**src/rtl/ddr3_arb_pkg.sv**
```systemverilog
// ddr3_arb_pkg
//   Shared definitions for the DDR3 user-port arbiter: arbiter state
//   encoding, requester-id type, and the default bus widths that match
//   ddr3_memory_controller.
//   Optional feature macro used by the arbiter: ARB_TIMEOUT_EN.
package ddr3_arb_pkg;

    localparam int unsigned ADDRESS_BITWIDTH_DEF      = 15;
    localparam int unsigned BANK_ADDRESS_BITWIDTH_DEF = 3;
    localparam int unsigned DQ_BITWIDTH_DEF           = 16;
    localparam int unsigned REQ_ID_BITWIDTH           = 1;

    typedef logic [REQ_ID_BITWIDTH-1:0] req_id_t;

    typedef enum logic [1:0] {
        IDLE    = 2'd0,
        ISSUE   = 2'd1,
        WAIT_RD = 2'd2
    } arb_state_e;

    // Winner of a two-way round-robin: a lone requester always wins, and
    // on contention the requester that was not granted last time wins.
    function automatic req_id_t rr_pick(input logic valid_0, input logic valid_1,
                                        input req_id_t last_grant);
        req_id_t pick;
        if (valid_0 && valid_1) begin
            pick = (last_grant == req_id_t'(1)) ? req_id_t'(0) : req_id_t'(1);
        end else if (valid_1) begin
            pick = req_id_t'(1);
        end else begin
            pick = req_id_t'(0);
        end
        return pick;
    endfunction

endpackage

```
**src/rtl/rr_arbiter_2.sv**
```systemverilog
// rr_arbiter_2
//   Two-requester round-robin arbiter. Grants are combinational from the
//   two valids and the last granted id; the last-grant register updates
//   on an accepted command.
//   Ports:
//     clk_i, reset_i      clock, synchronous active-high reset
//     valid_0_i/valid_1_i requester n has a command
//     accept_i            the granted command is accepted on this edge
//     grant_0_o/grant_1_o requester n is the current winner
//     grant_id_o          id of the current winner
module rr_arbiter_2
    import ddr3_arb_pkg::*;
(
    input  logic    clk_i,
    input  logic    reset_i,
    input  logic    valid_0_i,
    input  logic    valid_1_i,
    input  logic    accept_i,
    output logic    grant_0_o,
    output logic    grant_1_o,
    output req_id_t grant_id_o
);

    req_id_t last_grant_q;
    req_id_t last_grant_d;
    req_id_t pick;

    always_comb begin
        pick       = rr_pick(valid_0_i, valid_1_i, last_grant_q);
        grant_0_o  = valid_0_i && (pick == req_id_t'(0));
        grant_1_o  = valid_1_i && (pick == req_id_t'(1));
        grant_id_o = pick;
    end

    always_comb begin
        last_grant_d = last_grant_q;
        if (accept_i) begin
            last_grant_d = pick;
        end
    end

    // Reset to requester 1 so that requester 0 wins the first contention.
    always_ff @(posedge clk_i) begin
        if (reset_i) begin
            last_grant_q <= req_id_t'(1);
        end else begin
            last_grant_q <= last_grant_d;
        end
    end

endmodule

```
**src/rtl/ddr3_user_port_arbiter.sv**
```systemverilog
// ddr3_user_port_arbiter
//   Shares the single user port of ddr3_memory_controller between two
//   requesters with round-robin fairness, one command in flight at a time.
//   Read data is routed back to the requester that issued the read.
//   Optional feature: define ARB_TIMEOUT_EN to add a watchdog that abandons
//   a command stuck in ISSUE/WAIT_RD for TIMEOUT_CYCLES cycles and pulses
//   timeout_err (parameter and port exist only with the macro).
//   Ports:
//     clk, reset                      clock, synchronous active-high reset
//     req_valid_n/req_ready_n         command handshake, requester n
//     req_write_n/req_addr_n/req_wdata_n  command contents, requester n
//     rsp_valid_n, rsp_rdata          one-cycle read-data pulse to requester n
//     write_enable/read_enable        registered command enables to controller
//     i_user_data_address/i_user_data latched command operands to controller
//     o_user_data, ctrl_rd_valid      read data from controller
//     ctrl_ready                      controller takes the enabled command
//     busy                            registered (state != IDLE)
//     timeout_err                     watchdog pulse (ARB_TIMEOUT_EN only)
module ddr3_user_port_arbiter
    import ddr3_arb_pkg::*;
#(
    parameter int unsigned ADDRESS_BITWIDTH      = ADDRESS_BITWIDTH_DEF,
    parameter int unsigned BANK_ADDRESS_BITWIDTH = BANK_ADDRESS_BITWIDTH_DEF,
    parameter int unsigned DQ_BITWIDTH           = DQ_BITWIDTH_DEF
`ifdef ARB_TIMEOUT_EN
    ,
    parameter int unsigned TIMEOUT_CYCLES        = 1023
`endif
)(
    input  logic                                             clk,
    input  logic                                             reset,
    input  logic                                             req_valid_0,
    input  logic                                             req_valid_1,
    output logic                                             req_ready_0,
    output logic                                             req_ready_1,
    input  logic                                             req_write_0,
    input  logic                                             req_write_1,
    input  logic [BANK_ADDRESS_BITWIDTH+ADDRESS_BITWIDTH-1:0] req_addr_0,
    input  logic [BANK_ADDRESS_BITWIDTH+ADDRESS_BITWIDTH-1:0] req_addr_1,
    input  logic [DQ_BITWIDTH-1:0]                           req_wdata_0,
    input  logic [DQ_BITWIDTH-1:0]                           req_wdata_1,
    output logic                                             rsp_valid_0,
    output logic                                             rsp_valid_1,
    output logic [DQ_BITWIDTH-1:0]                           rsp_rdata,
    output logic                                             write_enable,
    output logic                                             read_enable,
    output logic [BANK_ADDRESS_BITWIDTH+ADDRESS_BITWIDTH-1:0] i_user_data_address,
    output logic [DQ_BITWIDTH-1:0]                           i_user_data,
    input  logic [DQ_BITWIDTH-1:0]                           o_user_data,
    input  logic                                             ctrl_ready,
    input  logic                                             ctrl_rd_valid,
    output logic                                             busy
`ifdef ARB_TIMEOUT_EN
    ,
    output logic                                             timeout_err
`endif
);

    localparam int unsigned AW = BANK_ADDRESS_BITWIDTH + ADDRESS_BITWIDTH;

    arb_state_e             state_q,     state_d;
    logic                   wr_q,        wr_d;
    logic [AW-1:0]          addr_q,      addr_d;
    logic [DQ_BITWIDTH-1:0] wdata_q,     wdata_d;
    req_id_t                id_q,        id_d;
    logic                   we_q,        we_d;
    logic                   re_q,        re_d;
    logic                   rsp_v0_q,    rsp_v0_d;
    logic                   rsp_v1_q,    rsp_v1_d;
    logic [DQ_BITWIDTH-1:0] rdata_q,     rdata_d;
    logic                   busy_q,      busy_d;

    logic    grant_0;
    logic    grant_1;
    req_id_t grant_id;
    logic    accept;
    logic    sel_1;

`ifdef ARB_TIMEOUT_EN
    localparam int unsigned CNT_W = $clog2(TIMEOUT_CYCLES + 1);
    localparam logic [CNT_W-1:0] CNT_MAX  = CNT_W'(TIMEOUT_CYCLES);
    localparam logic [CNT_W-1:0] CNT_LAST = CNT_W'(TIMEOUT_CYCLES - 1);

    logic [CNT_W-1:0] cnt_q, cnt_d;
    logic             to_q,  to_d;
    logic             expire;
`endif

    rr_arbiter_2 u_rr (
        .clk_i      (clk),
        .reset_i    (reset),
        .valid_0_i  (req_valid_0),
        .valid_1_i  (req_valid_1),
        .accept_i   (accept),
        .grant_0_o  (grant_0),
        .grant_1_o  (grant_1),
        .grant_id_o (grant_id)
    );

    always_comb begin
        req_ready_0 = (state_q == IDLE) && grant_0;
        req_ready_1 = (state_q == IDLE) && grant_1;
        // Grants already imply valid, so any ready is a completed handshake.
        accept      = req_ready_0 || req_ready_1;
        sel_1       = (grant_id == req_id_t'(1));
    end

    always_comb begin
        state_d  = state_q;
        wr_d     = wr_q;
        addr_d   = addr_q;
        wdata_d  = wdata_q;
        id_d     = id_q;
        we_d     = 1'b0;
        re_d     = 1'b0;
        rsp_v0_d = 1'b0;
        rsp_v1_d = 1'b0;
        rdata_d  = rdata_q;
`ifdef ARB_TIMEOUT_EN
        to_d     = 1'b0;
        // Compared against the pre-increment count so the abort lands
        // exactly TIMEOUT_CYCLES cycles after ISSUE entry; >= keeps a read
        // that reached WAIT_RD late from escaping the watchdog.
        expire   = (cnt_q >= CNT_LAST);
        cnt_d    = cnt_q;
        if (state_q != IDLE && cnt_q < CNT_MAX) begin
            cnt_d = cnt_q + 1'b1;
        end
`endif

        unique case (state_q)
            IDLE: begin
                if (accept) begin
                    wr_d    = sel_1 ? req_write_1 : req_write_0;
                    addr_d  = sel_1 ? req_addr_1  : req_addr_0;
                    wdata_d = sel_1 ? req_wdata_1 : req_wdata_0;
                    id_d    = grant_id;
                    we_d    = wr_d;
                    re_d    = !wr_d;
                    state_d = ISSUE;
`ifdef ARB_TIMEOUT_EN
                    cnt_d   = '0;
`endif
                end
            end
            ISSUE: begin
                if (ctrl_ready) begin
                    state_d = wr_q ? IDLE : WAIT_RD;
`ifdef ARB_TIMEOUT_EN
                end else if (expire) begin
                    state_d = IDLE;
                    to_d    = 1'b1;
`endif
                end else begin
                    we_d = we_q;
                    re_d = re_q;
                end
            end
            WAIT_RD: begin
                if (ctrl_rd_valid) begin
                    rdata_d  = o_user_data;
                    rsp_v0_d = (id_q == req_id_t'(0));
                    rsp_v1_d = (id_q == req_id_t'(1));
                    state_d  = IDLE;
`ifdef ARB_TIMEOUT_EN
                end else if (expire) begin
                    state_d = IDLE;
                    to_d    = 1'b1;
`endif
                end
            end
            default: begin
                state_d = IDLE;
            end
        endcase

        busy_d = (state_d != IDLE);
    end

    always_ff @(posedge clk) begin
        if (reset) begin
            state_q  <= IDLE;
            wr_q     <= 1'b0;
            addr_q   <= '0;
            wdata_q  <= '0;
            id_q     <= '0;
            we_q     <= 1'b0;
            re_q     <= 1'b0;
            rsp_v0_q <= 1'b0;
            rsp_v1_q <= 1'b0;
            rdata_q  <= '0;
            busy_q   <= 1'b0;
        end else begin
            state_q  <= state_d;
            wr_q     <= wr_d;
            addr_q   <= addr_d;
            wdata_q  <= wdata_d;
            id_q     <= id_d;
            we_q     <= we_d;
            re_q     <= re_d;
            rsp_v0_q <= rsp_v0_d;
            rsp_v1_q <= rsp_v1_d;
            rdata_q  <= rdata_d;
            busy_q   <= busy_d;
        end
    end

`ifdef ARB_TIMEOUT_EN
    always_ff @(posedge clk) begin
        if (reset) begin
            cnt_q <= '0;
            to_q  <= 1'b0;
        end else begin
            cnt_q <= cnt_d;
            to_q  <= to_d;
        end
    end

    assign timeout_err = to_q;
`endif

    assign write_enable        = we_q;
    assign read_enable         = re_q;
    assign i_user_data_address = addr_q;
    assign i_user_data         = wdata_q;
    assign rsp_valid_0         = rsp_v0_q;
    assign rsp_valid_1         = rsp_v1_q;
    assign rsp_rdata           = rdata_q;
    assign busy                = busy_q;

endmodule

```
**config.mk**
```make
export PLATFORM = asap7
export DESIGN_NAME = ddr3_user_port_arbiter
export DESIGN_NICKNAME = d
export VERILOG_FILES = /design/src/rtl/ddr3_arb_pkg.sv /design/src/rtl/rr_arbiter_2.sv /design/src/rtl/ddr3_user_port_arbiter.sv
export SDC_FILE = /design/constraint.sdc
export NUM_CORES = 1
export LEC_CHECK = 0
export BUFFER_PORTS_ARGS = -buffer_cell BUFx2_ASAP7_75t_R
export CAP_MARGIN = 20
export CORE_ASPECT_RATIO = 1.25
export CORE_MARGIN = 1.2
export CORE_UTILIZATION = 44
export CORNER = TC
export CTS_CLUSTER_SIZE = 40
export DETAILED_ROUTE_END_ITERATION = 8
export PLACE_DENSITY = 0.87
export SETUP_SLACK_MARGIN = 10.0
export SKIP_CTS_REPAIR_TIMING = 1
export SLEW_MARGIN = 20
export SYNTH_ARGS = -nofsm -noshare
export SYNTH_HDL_FRONTEND = slang
export SYNTH_HIERARCHICAL = 1
export SYNTH_MINIMUM_KEEP_SIZE = 0
export SYNTH_SLANG_ARGS = --single-unit
```
**constraint.sdc**
```tcl
# times in ps, capacitances in fF
create_clock -name clk -period 260 [get_ports clk]
set_input_delay 52 -clock clk [delete_from_list [all_inputs] [get_ports clk]]
set_output_delay 52 -clock clk [all_outputs]
set_load 0.5 [all_outputs]
```
# --- Word-level counts from Yosys, hierarchy flattened ---
# Index checks and enable logic that the tools add are counted.
classes:
  eq_ne: 3
  n_bitwise: 4
  reduce_logical: 12
  muxes: 16
ops:
  columns: ["cell", "count"]
  rows:
  - ["$mux W18", 1]
  - ["$mux W16", 1]
  - ["$mux W2", 4]
  - ["$mux W1", 7]
  - ["$pmux W2 S3", 1]
  - ["$logic_and A1 B1 Y1", 5]
  - ["$not A1 Y1", 4]
  - ["$pmux W1 S2", 2]
  - ["$reduce_and A2 Y1", 2]
  - ["$reduce_or A3 Y1", 1]
  - ["$eq A2 B1 Y1 const B", 1]
  - ["$eq A2 B2 Y1 const B", 1]
  - ["$logic_not A2 Y1", 1]
  - ["$ne A2 B2 Y1 const B", 1]
  - ["$reduce_bool A2 Y1", 1]
  - ["$logic_not A1 Y1", 1]
  - ["$logic_or A1 B1 Y1", 1]
totals:
  register_bits: 60
  output_inout_bits: 57
  input_bits: 92

# --- Logic depth before layout (Yosys ltp) ---
# Gate-level depths: netlist of the first run.
logic_depth:
  ltp_word: 9
  depth_mapped: 8

# --- Hierarchy ---
# Netlist of the first run, hierarchy kept.
by_module_without_submodules:
  columns: ["module", "n_inst", "cells_each", "area_per_inst_um2", "seq_area_each_um2"]
  rows:
  - ["ddr3_user_port_arbiter", 1, 339, 40.911, 17.204]
  - ["rr_arbiter_2", 1, 8, 0.904, 0.292]

# --- Worst setup path after synthesis of the first run ---
# Ideal clock, no wire load.
synth_timing:
  path_type: "register to register"
  startpoint: "reg u_rr.last_grant_q"
  endpoint: "reg wdata_q[0], in the netlist i_user_data[0]"
  arrival_ps: 242.8
  setup_slack_ps: -2.9
  n_path_buf: 3
  t_required_ps: 239.9
  stages_incl_launch_ff: 8
  cell_sequence: "DFFHQNx1 > OA21x2 > BUFx2 > BUFx3 > INVx1 > BUFx2 > AO21x1 > OA211x2"
synth_via:
  elab_cells_between_ends: 10
synth_lines:
  columns: ["element", "line_no", "source"]
  rows:
  - ["start: declaration", "rr_arbiter_2.sv:24", "req_id_t last_grant_q;"]
  - ["start signal: assignment", "rr_arbiter_2.sv:45", "last_grant_q <= req_id_t'(1);"]
  - ["start signal: assignment", "rr_arbiter_2.sv:47", "last_grant_q <= last_grant_d;"]
  - ["$mux W1", "ddr3_arb_pkg.sv:27", "pick = (last_grant == req_id_t'(1)) ? req_id_t'(0) : req_id_t'(1);"]
  - ["$mux W1", "ddr3_arb_pkg.sv:26", "if (valid_0 && valid_1) begin"]
  - ["$logic_and A1 B1 Y1", "rr_arbiter_2.sv:31", "grant_1_o = valid_1_i && (pick == req_id_t'(1));"]
  - ["named net grant_1", "ddr3_user_port_arbiter.sv:74", "logic grant_1;"]
  - ["$logic_and A1 B1 Y1", "ddr3_user_port_arbiter.sv:102", "req_ready_1 = (state_q == IDLE) && grant_1;"]
  - ["$logic_or A1 B1 Y1", "ddr3_user_port_arbiter.sv:104", "accept = req_ready_0 || req_ready_1;"]
  - ["$reduce_and A2 Y1 (no line)", null, null]
  - ["end signal: assignment", "ddr3_user_port_arbiter.sv:197", "wdata_q <= wdata_d;"]
  - ["end: declaration", "ddr3_user_port_arbiter.sv:64", "logic [DQ_BITWIDTH-1:0] wdata_q, wdata_d;"]
# The timed path passes the listed nets, and every way through them passes these cells.
# A chain may end at the register's enable or synchronous reset.

# --- Final worst setup path of the first run ---
layout_timing:
  startpoint: "reg u_rr.last_grant_q"
  endpoint: "reg wr_q"
layout_via:
  elab_cells_between_ends: 10
layout_lines:
  columns: ["element", "line_no", "source"]
  rows:
  - ["$mux W1", "ddr3_arb_pkg.sv:27", null]
  - ["$mux W1", "ddr3_arb_pkg.sv:26", null]
  - ["$logic_and A1 B1 Y1", "rr_arbiter_2.sv:31", null]
  - ["named net grant_1", "ddr3_user_port_arbiter.sv:74", null]
  - ["$logic_and A1 B1 Y1", "ddr3_user_port_arbiter.sv:102", null]
  - ["$logic_or A1 B1 Y1", "ddr3_user_port_arbiter.sv:104", null]
  - ["$reduce_and A2 Y1 (no line)", null, null]
  - ["end signal: assignment", "ddr3_user_port_arbiter.sv:195", "wr_q <= wr_d;"]
  - ["end: declaration", "ddr3_user_port_arbiter.sv:62", "logic wr_q, wr_d;"]
# The timed path passes the listed nets, and every way through them passes these cells.

==> flow_summary_export.csv, run 1 <==
group,metric,value,unit
setup_path,worstRegToRegCells,6,
placed_design,io_buffers,148,
cts,cts_tree,"done",
sta,worst_slack,7.26,ps
route,antenna_left,0,
synthesis,ys_warn_count,33,
cts,clk_pin_slew,31,ps
min_path,hold_class,"primary input to register",
synthesis,synth_cells,347,
route,routedWlPerCell,1.63,microns
status,status,"finished clean",
synthesis,synth-seq-cells,60,
pwr,power.density,12700,nW/um^2
min_path,worstHoldStart,"ctrl_rd_valid",
route,drtIter0Drc,89,
synthesis,syn-mean-instance-area,0.121,sq um
cts,cts_htree_levels,3,
sta,max_slew_margin,77.5,%
synthesis,synth_cell_type_count,22,
sta,finClkSkew,5.00,ps
pwr,power,0.000709,W
floorplan,die_area,148,sq um
synthesis,synth_area,41.8,sq um
route,drc,0,
floorplan,fp.coreArea,91.0,sq um
setup_path,cp_max_fo,26,
synthesis,synth_flop_cell,"DFFHQNx1",
floorplan,io_pins,149,
layout,syn_to_final_growth,33.4,%
layout,diodes,0,
sta,maxSlewViolCount,0,
synthesis,seq_area_frac_synth,41.8,%
cts,clkSinkCount,60,
synthesis,synth-async-reset-ratio,0,%
sta,hold_ws,11.5,ps
setup_path,crit_path_start_kind,"register",
sta,setup_viol,0,
floorplan,fp.dieH,13.3,microns
floorplan,die_w,11.1,microns
setup_path,rr_startpoint,"u_rr/last_grant_q",
layout,drive_gt1_share,56.1,%
floorplan,initial_core_util,46.0,%
cts,ctsRootBufferMaster,"BUFx2",
placed_design,post-place-ws,13.1,ps
global_routing,grt_first_pass_wirelength,1500,microns
route,via_per_inst,5.73,
cts,cts_made_buffers,9,
placed_design,dp_hpwl,747,microns
layout,stdcell_area,55.8,sq um
min_path,holdPathEnd,"rsp_valid_0",
sta,fin_crit,253,ps
synthesis,synth_nets,439,
min_path,hold_depth,2,
sta,worst_pin_slew,72.1,ps
setup_path,worstPathArrival,301,ps
setup_path,r2r-end,"wr_q",
setup_path,path_class,"register to register",
route,via_count,3320,
global_routing,grt_start_max_net_pins,47,
layout,fillCellCount,509,
sta,max_freq,3960,MHz
setup_path,reg2reg_setup_slack,7,ps
cts,clock_latency,61,ps
pwr,peakVddDrop,3600,uV
route,dr.pass1.iters,3,
global_routing,grt_usage,7.82,%
sta,hold_violations,0,
floorplan,row_count,39,
sta,finalCritPeriodShare,97.2,%
route,wl,946,microns
global_routing,grt_overflow_total,0,
pwr,p_leak,50.1,nW
global_routing,first_global_vias,3420,
sta,rsz0062_at_grt,"true",
run,cap_violations,0,
cts,clock_path_buffers,2,
placed_design,placed_area,53.7,sq um
setup_path,cp-end-kind,"register",
placed_design,gp_congestion,0.521,
sta,tns,0,ps
layout,nNetsFinal,588,
setup_path,worstPathRequired,308,ps
==> metal layers <==
layer	GRT usage (%)	vias to the layer above	part of all wire, %	wire length, microns
M6	0	0	0	0
M4	3.83	82	12	109
M1	-	1414	-	-
M7	0	-	0	0
M3	14.1	218	44	417
M2	15.1	1606	35	328
M5	5.83	0	9.5	90
==> sequential cells by signal (all words and copies together) (netlist names) <==
name                 flops
id_q                     1
state_q                  2
write_enable             1
u_rr/last_grant_q        1
rsp_valid_0              1
i_user_data             16
rsp_valid_1              1
busy                     1
wr_q                     1
read_enable              1
rsp_rdata               16
i_user_data_address     18
==> kinds of logic (layout without fill, tap and decap cells) <==
kind of cell           after synthesis  in the layout  share of synthesized area (%)
AO/OA/AOI/OAI                       95             95                           23.9
buffers and inverters               89            243                           12.4
flip-flops                          60             60                           41.8
AND/OR/NAND/NOR                    103            103                           21.8
==> power by group <==
part           total (W)  internal, W  switching, W
sequential      0.000338     0.000317     0.0000219
clock           0.000171    0.0000727     0.0000985
combinational   0.000200     0.000117     0.0000824
==> critical path, stage by stage, from the launching register on <==
cell and delay [ps]:
DFFHQNx1 66, OA21x2 32, BUFx3 25, OAI21x1 25, BUFx10 37, OR2x2 26
OA211x2 26
==> cells in the mapped netlist (2+ instances only) <==
cell | count | area share (%)
INVx1 | 61 | 6.4
OR2x2 | 3 | 0.63
AND2x2 | 36 | 7.5
AOI21x1 | 2 | 0.56
OR3x1 | 4 | 0.84
OAI21x1 | 2 | 0.56
OA211x2 | 52 | 15
NAND2x1 | 52 | 11
BUFx3 | 6 | 1.3
AO21x1 | 35 | 7.3
OA21x2 | 3 | 0.73
INVx2 | 3 | 0.42
AND3x1 | 3 | 0.63
BUFx2 | 12 | 2.1
AND4x1 | 2 | 0.49
BUFx6f | 6 | 2.1
DFFHQNx1 | 60 | 42
==> per-stage QoR <==
stage	utilization, %	std cells
after floorplan	-	347
after global placement	59.0	558
after detailed placement	59.0	558
after CTS	60.5	574
after global routing	61.3	579
final	61.3	579
==> how the worst max path moves through the flow <==
stage,endpoint,cells past startpoint,startpoint,slack (ps)
5_1_grt,req_ready_1,3,u_rr/last_grant_q,-5
2_1_floorplan,wr_q,7,u_rr/last_grant_q,12
3_3_place_gp,wr_q,7,req_valid_0,15
3_5_place_dp,wr_q,7,req_valid_0,13
6_report,wr_q,6,u_rr/last_grant_q,7
4_1_cts,req_ready_1,3,u_rr/last_grant_q,-15
==> placed cells by master (no fill, tap or decap) <==
master / Yosys / layout
OA21x2: 3 / 3
BUFx4: 0 / 1
AND2x4: 1 / 1
AND5x1: 1 / 1
AND4x1: 2 / 2
NAND2x1: 52 / 52
AO21x1: 35 / 35
OR2x2: 3 / 3
NOR2x1: 1 / 1
BUFx6f: 6 / 4
AND3x1: 3 / 3
AO21x2: 1 / 1
BUFx2: 12 / 157
BUFx4f: 0 / 2
DFFHQNx2: 0 / 2
AND2x2: 36 / 36
INVx1: 61 / 60
BUFx3: 6 / 8
OR3x1: 4 / 4
INVx3: 1 / 5
OAI21x1: 2 / 2
BUFx10: 0 / 3
DFFHQNx1: 60 / 58
AOI21x1: 2 / 2
OA211x2: 52 / 52
INVx2: 3 / 3
==> layout make-up <==
cell class | instances | area [sq um] | share of cell area (%)
Clock inverter | 3 | 0.219 | 0.392
Sequential cell | 60 | 17.5 | 31.4
Tap cell | 78 | 2.27 | 4.08
Multi-Input combinational cell | 198 | 19.1 | 34.3
Timing Repair Buffer | 162 | 12.5 | 22.4
Inverter | 65 | 2.95 | 5.28
Clock buffer | 13 | 1.17 | 2.09
No activity file was read; power rests on OpenSTA's default activity.
==> run 2: changes to the inputs <==
- CORE_UTILIZATION: 44 -> 50
- CTS_CLUSTER_SIZE: 40 -> 25
- PLACE_DENSITY: 0.87 -> 0.93
- clock period: 260 -> 310 ps (I/O delays scaled with it)
==> run 2 against run 1 <==
Net effect:
- power down 10%
- maximum frequency decreased by 6.6%
- via count is 1.4% higher
- sequential power shrank 16%
- critical path depth unchanged
- worst hold slack got worse by 2.8 ps
- clock skew fell by 0.12 ps
- combinational power shrank 20%
- die area fell by 9.7%
- largest cell class unchanged
==> flow_summary_export.csv, run 2 (synthesis gave the netlist of run 1 again) <==
group,metric,value,unit
sta,max_slew_margin,65.4,%
cts,clock_path_buffers,2,
cts,cts_made_buffers,9,
floorplan,die_w,10.6,microns
pwr,power_frac_comb,25.3,%
cts,clk_pin_slew,31,ps
layout,diodes,0,
pwr,power,0.000635,W
sta,hold_ws,8.71,ps
setup_path,worstPathRequired,369,ps
sta,worst_pin_slew,111,ps
layout,fillCellCount,439,
cts,ctsRootBufferMaster,"BUFx2",
layout,syn_to_final_growth,32.3,%
route,via_per_inst,5.93,
setup_path,path_class,"register to register",
setup_path,cp-end-kind,"register",
global_routing,grt_usage,8.58,%
route,wl_m4,100,microns
route,via_count,3368,
pwr,peakVddDrop,3930,uV
route,drtIter0Drc,86,
route,drc,0,
placed_design,dp_hpwl,748,microns
cts,cts_htree_levels,3,
layout,largest_register_ffs,18,
sta,hold_violations,0,
route,wl,926,microns
layout,final_common_cell,"BUFx2",
layout,layout.cells.non_filler,568,
layout,regArea,17.5,sq um
setup_path,critPathLaunch,"u_rr/last_grant_q",
layout,utilization,68.4,%
pwr,p_seq_share,44.7,%
cts,cts_tree,"done",
global_routing,grt_overflow_total,0,
setup_path,cp_max_fo,44,
sta,setup_viol,0,
min_path,hold_class,"primary input to register",
pwr,pwr-share-clk,30.0,%
floorplan,io_pins,149,
route,dr.pass1.iters,4,
sta,max_freq,3700,MHz
floorplan,fp.coreArea,80.9,sq um
layout,nNetsFinal,582,
layout,drive_gt1_share,54.9,%
sta,finClkSkew,4.89,ps
route,antenna_left,0,
placed_design,dp_cells,552,
cts,clock_latency,62,ps
pwr,switching_power,0.000168,W
pwr,p_leak,49.6,nW
pwr,switching_share,26.5,%
sta,tns,0,ps
layout,multiInputGateArea,19.1,sq um
sta,maxSlewViolCount,0,
placed_design,gp_congestion,0.539,
cts,clkSinkCount,60,
global_routing,grt_start_max_net_pins,45,
floorplan,initial_core_util,51.7,%
setup_path,crit_path_start_kind,"register",
placed_design,io_buffers,148,
global_routing,grt_first_pass_wirelength,1480,microns
route,wl_m2,306,microns
route,routedWlPerCell,1.63,microns
floorplan,die_area,134,sq um
status,status,"finished clean",
sta,finalCritPeriodShare,87.3,%
sta,fin_crit,271,ps
route,route.m3.wl,421,microns
layout,layout_common_cells,"BUFx2, INVx1, DFFHQNx1, NAND2x1, OA211x2",
sta,rsz0062_at_grt,"false",
pwr,p_int,0.000467,W
setup_path,rr_startpoint,"u_rr/last_grant_q",
min_path,worstHoldStart,"reset",
run,cap_violations,0,
setup_path,worstPathArrival,330,ps
floorplan,fp.dieH,12.6,microns
route,dr.max_layer_used,"M5",
global_routing,first_global_vias,3428,
pwr,power.density,11500,nW/um^2
floorplan,row_count,37,
[run 2: changes by cell type in the layout (fill, tap and decap cells not counted)]
cell and change:
INVx3 -3, DFFHQNx2 -2, DFFHQNx1 +2, BUFx3 -4
BUFx24 +1, INVx1 +1, BUFx4f -1, BUFx4 -1
[run 2: per-layer routing]
layer | GRT usage [%] | vias to the layer above
M6 | 0 | 0
M3 | 16.2 | 225
M5 | 6.73 | 0
M4 | 3.68 | 88
M7 | 0 | -
M1 | - | 1401
M2 | 15.8 | 1654
[run 2: area by class of cell]
type / count / area share [%]
tap: 74 / 3.90
timing repair buffer: 156 / 21.2
clock inverter: 1 / 0.132
multi-input combinational: 198 / 34.6
clock buffer: 14 / 3.29
sequential: 60 / 31.6
inverter: 65 / 5.27
[run 2: worst paths after layout]
check                         to  slack (ps)  cells past startpoint
setup / recovery  i_user_data[5]          39                      6
hold / removal       read_enable           9                      2
setup reg to reg  i_user_data[5]          39                      6
hold reg to reg      rsp_valid_0          67                      1
[run 2: critical path: stages (launching register included)]
cell	delay, ps
DFFHQNx1	68
OA21x2	33
BUFx3	30
OAI21x1	26
BUFx6f	38
NAND2x1	16
OA211x2	38
[run 2: power groups by stage]
stage | Clock (W) | Combinational, W | Sequential (W)
6_report | 0.000191 | 0.000160 | 0.000284
2_1_floorplan | 0 | 0.000114 | 0.000291
3_5_place_dp | 0 | 0.000161 | 0.000294
4_1_cts | 0.000192 | 0.000161 | 0.000284
3_3_place_gp | 0 | 0.000158 | 0.000293
5_1_grt | 0.000199 | 0.000170 | 0.000286
[run 2: per-stage QoR]
stage	cell area (sq um)	worst slack, ps
floorplan	41.8	44.0
global placement	53.3	35.6
detailed placement	53.3	32.9
CTS	55.2	10.1
global route	55.3	33.6
finish	55.3	39.5
